[src/rtl/logic_unit_arbiter.sv]
// logic_unit_arbiter: round-robin arbiter feeding a shared logic unit with a one-entry output register
module logic_unit_arbiter #(
  parameter int N_REQ = 4,
  parameter int WIDTH = 32
) (
  input  logic                       clk,
  input  logic                       rstn,
  input  logic [N_REQ-1:0]           req_valid,
  output logic [N_REQ-1:0]           req_ready,
  input  logic [2*N_REQ-1:0]         req_op,
  input  logic [WIDTH*N_REQ-1:0]     req_a,
  input  logic [WIDTH*N_REQ-1:0]     req_b,
  output logic                       rsp_valid,
  input  logic                       rsp_ready,
  output logic [$clog2(N_REQ)-1:0]   rsp_id,
  output logic [WIDTH-1:0]           rsp_data
);
  localparam int IW = $clog2(N_REQ);
  logic [IW-1:0]    ptr;
  logic [IW-1:0]    gidx;
  logic             found;
  logic             fire;
  logic [1:0]       op;
  logic [WIDTH-1:0] a;
  logic [WIDTH-1:0] b;
  logic [WIDTH-1:0] result;
  // first valid requester at or after ptr, wrapping modulo N_REQ
  always_comb begin
    found = 1'b0;
    gidx  = '0;
    for (int k = 0; k < N_REQ; k++) begin
      int idx;
      idx = int'(ptr) + k;
      if (idx >= N_REQ) idx = idx - N_REQ;
      if (!found && req_valid[idx]) begin
        found = 1'b1;
        gidx  = IW'(idx);
      end
    end
  end
  // grant only when the slot is free (empty or draining this cycle) and reset is released
  always_comb begin
    fire      = rstn && found && (!rsp_valid || rsp_ready);
    req_ready = fire ? (N_REQ'(1) << gidx) : '0;
  end
  // shared logic unit on the winner's operands
  always_comb begin
    op     = req_op[2*gidx +: 2];
    a      = req_a[WIDTH*gidx +: WIDTH];
    b      = req_b[WIDTH*gidx +: WIDTH];
    result = op == 2'b00 ? ~a :
             op == 2'b01 ? a & b :
             op == 2'b10 ? a | b : a ^ b;
  end
  // output slot and round-robin pointer
  always_ff @(posedge clk) begin
    if (!rstn) begin
      ptr       <= '0;
      rsp_valid <= 1'b0;
      rsp_id    <= '0;
      rsp_data  <= '0;
    end else if (fire) begin
      ptr       <= (int'(gidx) == N_REQ - 1) ? '0 : gidx + IW'(1);
      rsp_valid <= 1'b1;
      rsp_id    <= gidx;
      rsp_data  <= result;
    end else if (rsp_ready) begin
      rsp_valid <= 1'b0;
    end
  end
endmodule

[config.mk]
export PLATFORM = asap7
export DESIGN_NAME = logic_unit_arbiter
export DESIGN_NICKNAME = d
export VERILOG_FILES = /design/src/rtl/logic_unit_arbiter.sv
export SDC_FILE = /design/constraint.sdc
export NUM_CORES = 1
export LEC_CHECK = 0
export BUFFER_PORTS_ARGS = -buffer_cell BUFx2_ASAP7_75t_R
export CAP_MARGIN = 30
export CORE_ASPECT_RATIO = 0.5
export CORE_UTILIZATION = 50
export CORNER = TC
export CTS_CLUSTER_SIZE = 30
export DETAILED_ROUTE_END_ITERATION = 10
export PLACE_DENSITY = 0.84
export SLEW_MARGIN = 20
export SYNTH_ARGS = -nofsm -noshare
export SYNTH_HDL_FRONTEND = slang
export SYNTH_SLANG_ARGS = --single-unit
[constraint.sdc]
# times in ps, capacitances in fF
create_clock -name clk -period 375 [get_ports clk]
set_input_delay 18.75 -clock clk [delete_from_list [all_inputs] [get_ports clk]]
set_output_delay 18.75 -clock clk [all_outputs]
set_load 10 [all_outputs]
==> flow_metrics.py, run 1 <==
metrics = {
    "run_status": {
        "run_status": "complete, but fails checks",
        "failed_checks": "setup timing",
    },
    "sta": {
        "finalCritPeriodShare_pct": 100,
        "slew_headroom_pct": 61.4,
        "setup_viol": 1,
        "fmax_mhz": 2660,
        "rsz0062_at_grt": "yes",
        "hold_viol": 0,
        "fin_skew_ps": 2.74,
        "tightest_slew_ps": 124,
        "fin_ws_ps": -1.55,
        "period_needed_ps": 377,
        "holdWs_ps": 6.19,
        "timing.setup.tns_ps": -1.55,
        "slew_viol_final": 0,
    },
    "global_route": {
        "grt_pass1_wl_um": 3970,
        "grt-ovfl-total": 0,
        "grt_pass1_vias": 8610,
        "grt_use_total_pct": 13.4,
        "grt_start_max_net_pins": 88,
    },
    "power_and_ir_drop": {
        "leakage_nw": 87.9,
        "combPwrFrac_pct": 76.4,
        "p_int_mw": 0.559,
        "p_clk_share_pct": 6.7,
        "power.switching_mw": 0.527,
        "powerDensity_nw_per_um2": 9930,
        "swShare_pct": 48.5,
        "p_total_mw": 1.09,
        "seqPwrFrac_pct": 16.9,
        "irDropWorstVdd_v": 0.00302,
    },
    "critical_path": {
        "cp-startpoint": "ptr[1]$_SDFFE_PN0P_",
        "crit_type": "register to primary output",
        "r2r_setup_slack_ps": 5,
        "crit_required_ps": 356,
        "timing.rr.end": "rsp_data[14]$_SDFFE_PN0P_",
        "r2r_start": "ptr[0]$_SDFFE_PN0P_",
        "start_kind": "register",
        "reg2regPathDepth": 9,
        "worstPathArrival_ps": 358,
        "critPathCapture": "req_ready[3]",
        "endpoint_kind": "primary output",
        "cp_max_fo": 87,
    },
    "clock_network": {
        "cts_tree": "done",
        "clock_path_buffers": 2,
        "clk_latency_ps": 56,
        "clock-sinks": 37,
        "cts_inserted_buffers": 5,
        "htree_num_levels": 2,
        "worst_setup_hold_path_clk_slew_ps": 23,
        "cts_root_buf": "BUFx4",
    },
    "routing": {
        "vias": 8892,
        "wire_per_inst_um": 2.32,
        "wl_m2_um": 781,
        "drt.antenna.violating_nets": 0,
        "viasPerCell": 7.97,
        "wl_m3_um": 1200,
        "drt-total-wl_um": 2580,
        "drtIter0Drc": 174,
        "wl_m4_um": 379,
        "detail_route.drc_violations": 0,
        "dr.pass1.iters": 3,
    },
    "final_layout": {
        "ff_latch_area_um2": 10.8,
        "multi_input_area_um2": 62.7,
        "syn_to_final_growth_pct": 31.5,
        "fin_util_pct": 67.4,
        "nNetsFinal": 1319,
        "layout_commonest_cell": "BUFx2",
        "drive_gt1_share_pct": 57.5,
        "final_cell_area_um2": 109,
        "final_cell_mix": "313 x BUFx2, 124 x AOI21x1, 100 x OA211x2, 69 x INVx1, 49 x BUFx3",
        "num_antenna_cells": 0,
        "n_fill_cell": 876,
    },
    "place": {
        "dp_hpwl_um": 2020,
        "routabilityCongestion": 0.586,
        "io_buffers": 309,
        "placed_cell_area_um2": 107,
    },
    "floorplanning": {
        "io_pins": 310,
        "rows": 33,
        "start_util_pct": 51.3,
        "fp.dieH_um": 11.1,
        "die_area_um2": 225,
        "die_width_um": 20.2,
        "core_um2": 162,
    },
    "worst_hold_path": {
        "worst_hold_path_type": "input port to register",
    },
    "logic_synthesis": {
        "syn_inst": 749,
        "syn_avg_cell_area_um2": 0.111,
        "synth_seq_cells": 37,
        "ys_warn_count": 1,
        "yosysTopAreaCellShare_pct": 17.4,
        "synth-seq-area-share_pct": 13.0,
        "synth_fp_nets": 1020,
        "ys_top_cells_by_area": "AOI21x1 17%, OA211x2 14%, DFFHQNx1 13%",
        "synth_area_um2": 83.1,
        "synth_flop_cell": "DFFHQNx1",
        "yosysUniqueCellTypes": 32,
        "async_flop_share_pct": 0,
        "synth_top_cell_by_area": "AOI21x1",
    },
    "job": {
        "drv_cap": 0,
    },
}
## layer usage
layer / vias to the layer above / GRT usage [%] / share of wire (%)
M1: 3346 / - / -
M2: 4536 / 27.3 / 30
M3: 776 / 27.3 / 46
M4: 234 / 4.55 / 15
M5: 0 / 6.33 / 8.7
M6: 0 / 0 / 0
M7: - / 0 / 0
## synthesized netlist by cell type, types with 29 or more instances
cell type  instances
DFFHQNx1          37
OAI21x1           33
NOR2x1            31
AOI211x1          32
INVx1             69
OA211x2          100
AO21x1            39
BUFx2             56
AO21x2            29
NAND2x1           42
AOI21x1          124
OR2x2             31
AO32x1            30
OA21x2            35
## critical path, cell delays in order, from the launching register on
cell and delay (ps):
DFFHQNx1 64, OAI21x1 16, AO221x2 48, OAI21x1 21, BUFx24 40, AND3x1 41
BUFx3 31
## power groups by stage
stage / registers [mW] / clock network (mW) / logic [mW]
final: 0.184 / 0.0725 / 0.829
after global routing: 0.185 / 0.0761 / 0.861
after CTS: 0.184 / 0.0729 / 0.811
after detailed placement: 0.190 / 0 / 0.807
after global placement: 0.189 / 0 / 0.796
after floorplan: 0.189 / 0 / 0.648
## cell type report
| cell class | count | area share (%) |
|---|---|---|
| Clock buffer | 8 | 0.667 |
| Inverter | 69 | 2.76 |
| Multi-Input combinational cell | 559 | 57.3 |
| Sequential cell | 37 | 9.87 |
| Tap cell | 66 | 1.76 |
| Timing Repair Buffer | 376 | 27.6 |
## flip-flops by register name, summed over array words and instances, names as in the netlist
| name | cells |
|---|---|
| ptr | 2 |
| rsp_valid | 1 |
| rsp_data | 32 |
| rsp_id | 2 |
## worst min path at each step
stage | startpoint | to | depth (start not counted)
5_1_grt | rstn | rsp_valid$_SDFFE_PN0P_ | 3
3_3_place_gp | rstn | rsp_valid$_SDFFE_PN0P_ | 2
3_5_place_dp | rstn | rsp_data[11]$_SDFFE_PN0P_ | 2
4_1_cts | rstn | rsp_data[11]$_SDFFE_PN0P_ | 3
2_1_floorplan | rsp_ready | rsp_valid$_SDFFE_PN0P_ | 2
6_report | rstn | rsp_valid$_SDFFE_PN0P_ | 3
## stage by stage
step,std cells,setup WS (ps)
floorplan,749,21.0
global placement,1095,6.82
detailed placement,1095,-0.519
CTS,1106,1.61
global route,1115,-4.46
finish,1115,-1.55
## logic make-up after synthesis
group,count (synthesis),synth area share [%]
buf+inv,153,12.1
simple gates,123,13.3
xor+xnor,1,0.193
compound gates,435,61.5
flops,37,13.0
## timing repair
item	in CTS	in global routing
setup buffers	1	7
endpoints found under the setup margin	24	35
hold buffers	2	0
pin swaps	0	10
gates resized for setup	3	12
cloned	0	2
endpoints found under the hold margin	2	0
No activity file was read; power rests on OpenSTA's default activity.
==> run 2, diff against run 1 <==
==> constraint.sdc (replaced) <==
# times in ps, capacitances in fF
create_clock -name clk -period 375 [get_ports clk]
set_input_delay 112.5 -clock clk [delete_from_list [all_inputs] [get_ports clk]]
set_output_delay 112.5 -clock clk [all_outputs]
set_load 10 [all_outputs]
==> flow_metrics.py, run 2 (same netlist as run 1, synthesis figures left out) <==
metrics = {
    "run_status": {
        "run_status": "complete, but fails checks",
        "failed_checks": "setup timing",
    },
    "routing": {
        "wire_per_inst_um": 2.29,
        "detail_route.drc_violations": 0,
        "drtIter0Drc": 178,
        "wl_m4_um": 390,
        "wl_m2_um": 792,
        "drt.antenna.violating_nets": 0,
        "wl_m3_um": 1240,
        "vias": 8928,
        "viasPerCell": 7.74,
        "drt-total-wl_um": 2640,
        "dr.pass1.iters": 4,
    },
    "place": {
        "place_ws_ps": -59.0,
        "io_buffers": 309,
        "routabilityCongestion": 0.578,
        "dp_hpwl_um": 2150,
    },
    "floorplanning": {
        "die_width_um": 20.2,
        "die_area_um2": 225,
        "fp.dieH_um": 11.1,
        "io_pins": 310,
        "start_util_pct": 51.3,
        "core_um2": 162,
        "rows": 33,
    },
    "sta": {
        "finalCritPeriodShare_pct": 104,
        "slew_viol_final": 0,
        "period_needed_ps": 391,
        "tightest_slew_ps": 82.3,
        "slew_headroom_pct": 74.3,
        "fin_skew_ps": 3.30,
        "fmax_mhz": 2560,
        "rsz0062_at_grt": "yes",
        "timing.setup.tns_ps": -50.1,
        "setup_viol": 4,
        "hold_viol": 0,
        "fin_ws_ps": -15.8,
    },
    "clock_network": {
        "clock_path_buffers": 2,
        "cts_tree": "done",
        "clock-sinks": 37,
        "htree_num_levels": 2,
        "clk_latency_ps": 56,
        "cts_inserted_buffers": 5,
        "cts_root_buf": "BUFx4",
        "worst_setup_hold_path_clk_slew_ps": 24,
    },
    "final_layout": {
        "syn_to_final_growth_pct": 38.1,
        "n_fill_cell": 899,
        "nNetsFinal": 1358,
        "regMostFlops": "rsp_data",
        "multi_input_area_um2": 62.9,
        "layout_commonest_cell": "BUFx2",
        "reg_top3": "rsp_data x32, ptr x2, rsp_id x2",
        "drive_gt1_share_pct": 59.1,
        "largest_register_ff_count": 32,
        "ff_latch_area_um2": 10.8,
        "final_cell_mix": "306 x BUFx2, 124 x AOI21x1, 100 x OA211x2, 71 x BUFx3, 67 x INVx1",
        "num_antenna_cells": 0,
    },
    "power_and_ir_drop": {
        "p_clk_share_pct": 6.5,
        "power.switching_mw": 0.536,
        "combPwrFrac_pct": 77.2,
        "p_int_mw": 0.589,
        "powerDensity_nw_per_um2": 9810,
        "irDropWorstVdd_v": 0.00367,
        "seqPwrFrac_pct": 16.4,
        "leakage_nw": 97.0,
        "swShare_pct": 47.6,
    },
    "global_route": {
        "grt-ovfl-total": 0,
        "grt_pass1_wl_um": 4160,
        "grt_pass1_vias": 9084,
        "grt_start_max_net_pins": 35,
        "grt_use_total_pct": 14.0,
    },
    "job": {
        "drv_cap": 0,
    },
    "critical_path": {
        "cp_max_fo": 3,
        "endpoint_kind": "primary output",
        "crit_required_ps": 263,
        "crit_type": "register to primary output",
        "start_kind": "register",
        "worstPathArrival_ps": 278,
    },
    "worst_hold_path": {
        "worst_hold_path_type": "register to register",
    },
}
-- run 2: changes by cell type in the layout (fill, tap and decap cells not counted), sizes merged --
| cell | previous run | this run |
|---|---|---|
| BUF | 384 | 423 |
-- run 2: per-stage QoR --
step	utilization [%]	cell area, um^2	instances	hold WS, ps	total power [mW]
after global routing	70.8	115	1154	67.2	1.16
final	70.8	115	1154	64.9	1.13
after floorplan	-	84.8	749	73.5	0.852
after global placement	68.6	111	1135	64.0	1.02
after detailed placement	68.6	111	1135	65.1	1.03
after CTS	70.2	114	1152	65.8	1.11
-- run 2: final cells by class --
| cell class | instances | share of cell area (%) |
|---|---|---|
| Clock buffer | 8 | 0.635 |
| Inverter | 69 | 2.73 |
| Multi-Input combinational cell | 559 | 54.8 |
| Sequential cell | 37 | 9.40 |
| Tap cell | 66 | 1.68 |
| Timing Repair Buffer | 415 | 30.8 |
-- run 2: worst max-delay path: stages (launching register included) --
cell and delay [ps]:
DFFHQNx1 65, BUFx3 28, OA211x2 34, OAI21x1 19, BUFx3 24, AND3x4 29, BUFx12f 20
-- run 2: power groups by stage --
stage	sequential, mW	combinational, mW	clock [mW]
after floorplan	0.189	0.664	0
after global placement	0.189	0.830	0
after detailed placement	0.190	0.843	0
after CTS	0.184	0.855	0.0737
after global routing	0.186	0.902	0.0766
final	0.184	0.869	0.0727
-- run 2: final timing paths --
kind | from | end | slack (ps) | depth (start not counted)
worst max-delay path | ptr[1]$_SDFFE_PN0P_ | req_ready[0] | -16 | 6
worst min-delay path | rsp_id[0]$_SDFFE_PN0P_ | rsp_id[0]$_SDFFE_PN0P_ | 65 | 2
worst max register to register | ptr[1]$_SDFFE_PN0P_ | rsp_data[16]$_SDFFE_PN0P_ | 2 | 11
worst min register to register | rsp_id[0]$_SDFFE_PN0P_ | rsp_id[0]$_SDFFE_PN0P_ | 65 | 2
-- run 2: repair_timing --
item | 4_1_cts | 5_1_grt
gates cloned | 0 | 2
pin swaps | 7 | 9
setup buffers | 9 | 0
resized for setup | 25 | 17
hold buffers | 0 | 0
endpoints found under the setup margin | 4 | 27
-- run 2: routing by layer --
metal  vias to the layer above  share of wire [%]  GRT usage, %
M1                        3424                  -             -
M2                        4570                 30          28.1
M3                         721                 47          29.1
M4                         213                 15          5.16
M5                           0                8.2          5.90
M6                           0                  0             0
M7                           -                  0             0
==> run 3, diff against run 2 <==
--- a/config.mk
+++ b/config.mk
@@ -10,6 +10,7 @@
 export CORE_ASPECT_RATIO = 0.5
 export CORE_UTILIZATION = 50
 export CORNER = TC
+export CTS_CLUSTER_DIAMETER = 30
 export CTS_CLUSTER_SIZE = 30
 export DETAILED_ROUTE_END_ITERATION = 10
 export PLACE_DENSITY = 0.84
==> constraint.sdc (replaced) <==
# times in ps, capacitances in fF
create_clock -name clk -period 375 [get_ports clk]
set_input_delay 75 -clock clk [delete_from_list [all_inputs] [get_ports clk]]
set_output_delay 75 -clock clk [all_outputs]
set_load 10 [all_outputs]
==> flow_metrics.py, run 3 (same netlist as run 1, synthesis figures left out) <==
metrics = {
    "final_layout": {
        "n_fill_cell": 875,
        "regMostFlops": "rsp_data",
        "reg_top3": "rsp_data x32, ptr x2, rsp_id x2",
        "final_cells": 1157,
        "layout_commonest_cell": "BUFx2",
        "final_cell_mix": "305 x BUFx2, 124 x AOI21x1, 100 x OA211x2, 75 x BUFx3, 69 x INVx1",
        "nNetsFinal": 1361,
        "drive_gt1_share_pct": 58.8,
        "multi_input_area_um2": 62.4,
        "ff_latch_area_um2": 10.8,
        "num_antenna_cells": 0,
        "largest_register_ff_count": 32,
        "syn_to_final_growth_pct": 37.2,
    },
    "global_route": {
        "grt_pass1_wl_um": 4110,
        "grt-ovfl-total": 0,
        "grt_pass1_vias": 8953,
        "busiest_layer": "M2",
        "grt_start_max_net_pins": 41,
        "m4_usage_pct": 4.33,
        "grt_use_m3_pct": 28.1,
        "grt_use_total_pct": 13.9,
        "grt_util_m2_pct": 28.1,
    },
    "sta": {
        "slew_headroom_pct": 64.9,
        "setup_viol": 1,
        "fmax_mhz": 2670,
        "tightest_slew_ps": 112,
        "fin_skew_ps": 3.54,
        "slew_viol_final": 0,
        "fin_ws_ps": -0.0377,
        "finalCritPeriodShare_pct": 100,
        "hold_viol": 0,
        "period_needed_ps": 375,
        "rsz0062_at_grt": "yes",
    },
    "critical_path": {
        "cp-startpoint": "ptr[1]$_SDFFE_PN0P_",
        "crit_type": "register to register",
        "endpoint_kind": "register",
        "crit_required_ps": 422,
        "critPathTopFamily": "compound AO/OA/AOI/OAI gates",
        "r2r_setup_slack_ps": -0.04,
        "worstPathArrival_ps": 422,
        "r2r_start": "ptr[1]$_SDFFE_PN0P_",
        "start_kind": "register",
        "slowest_stage": "DFFHQNx1",
        "cp_max_fo": 25,
        "path_buf_inv": 4,
        "cpPeakStageDelay_ps": 62,
        "crit_chain": "OAI21x1, AO221x2, OAI21x1, BUFx6f, BUFx12f, AOI211x1, BUFx3, NOR2x2, BUFx10, AOI21x1, AOI21x1, AO21x2",
    },
    "power_and_ir_drop": {
        "powerDensity_nw_per_um2": 10000,
        "p_total_mw": 1.14,
        "irDropWorstVdd_v": 0.00377,
        "leakage_nw": 95.1,
    },
    "clock_network": {
        "cts_inserted_buffers": 5,
        "cts_tree": "done",
        "cts_root_buf": "BUFx4",
        "htree_num_levels": 2,
        "clock_path_buffers": 2,
        "clk_latency_ps": 57,
        "worst_setup_hold_path_clk_slew_ps": 25,
        "clock-sinks": 37,
    },
    "run_status": {
        "run_status": "complete, but fails checks",
        "failed_checks": "setup timing",
    },
    "routing": {
        "detail_route.drc_violations": 0,
        "vias": 8990,
        "drt.antenna.violating_nets": 0,
        "drtIter0Drc": 212,
        "dr.pass1.iters": 4,
        "viasPerCell": 7.77,
        "drt-total-wl_um": 2660,
        "wire_per_inst_um": 2.30,
    },
    "floorplanning": {
        "start_util_pct": 51.3,
        "die_area_um2": 225,
        "rows": 33,
        "fp.dieH_um": 11.1,
        "io_pins": 310,
        "core_um2": 162,
        "die_width_um": 20.2,
    },
    "worst_hold_path": {
        "min_from": "rstn",
        "worst_hold_path_type": "input port to register",
    },
    "place": {
        "place_ws_ps": -23.7,
        "routabilityCongestion": 0.596,
        "dp_cells": 1124,
        "dp_hpwl_um": 2040,
        "io_buffers": 309,
    },
    "job": {
        "drv_cap": 0,
    },
}
## run 3: cell type report
type,count,share of cell area [%]
well taps,66,1.69
flip-flops and latches,37,9.46
repair buffers,418,30.7
multi-input cells,559,54.7
inverters,69,2.65
clock buffers,8,0.831
## run 3: repair_timing
item | 4_1_cts | 5_1_grt
setup buffers | 7 | 14
pin swaps | 3 | 15
resized for setup | 13 | 8
hold buffers | 0 | 0
setup endpoints to repair | 4 | 36
cloned | 1 | 3
## run 3: per-stage QoR
stage / utilization (%) / setup TNS [ps] / hold WS, ps / instance area, um^2
6_report: 70.4 / -0.0377 / 44.4 / 114
3_3_place_gp: 67.8 / -384 / 64.4 / 110
5_1_grt: 70.4 / -23.6 / 42.9 / 114
2_1_floorplan: - / -1.35 / 72.7 / 83.1
4_1_cts: 69.1 / 0 / 43.6 / 112
3_5_place_dp: 67.8 / -614 / 65.1 / 110
## run 3: where the power goes
part / switching (mW) / total, mW / leakage (nW) / internal, mW
clock: 0.0432 / 0.0882 / 1.18 / 0.0450
combinational: 0.485 / 0.870 / 85.5 / 0.385
sequential: 0.00976 / 0.184 / 8.43 / 0.174
## run 3: path summary, 6_finish.rpt
| path | endpoint | cells past startpoint |
|---|---|---|
| max | rsp_data[31]$_SDFFE_PN0P_ | 12 |
| min | rsp_valid$_SDFFE_PN0P_ | 2 |
| max reg2reg | rsp_data[31]$_SDFFE_PN0P_ | 12 |
| min reg2reg | rsp_id[0]$_SDFFE_PN0P_ | 2 |
## run 3: metal layers
layer	part of all wire (%)	wire (um)
M7	0.19	5
M6	0	0
M5	9.4	250
M4	14	376
M3	46	1210
M2	31	814
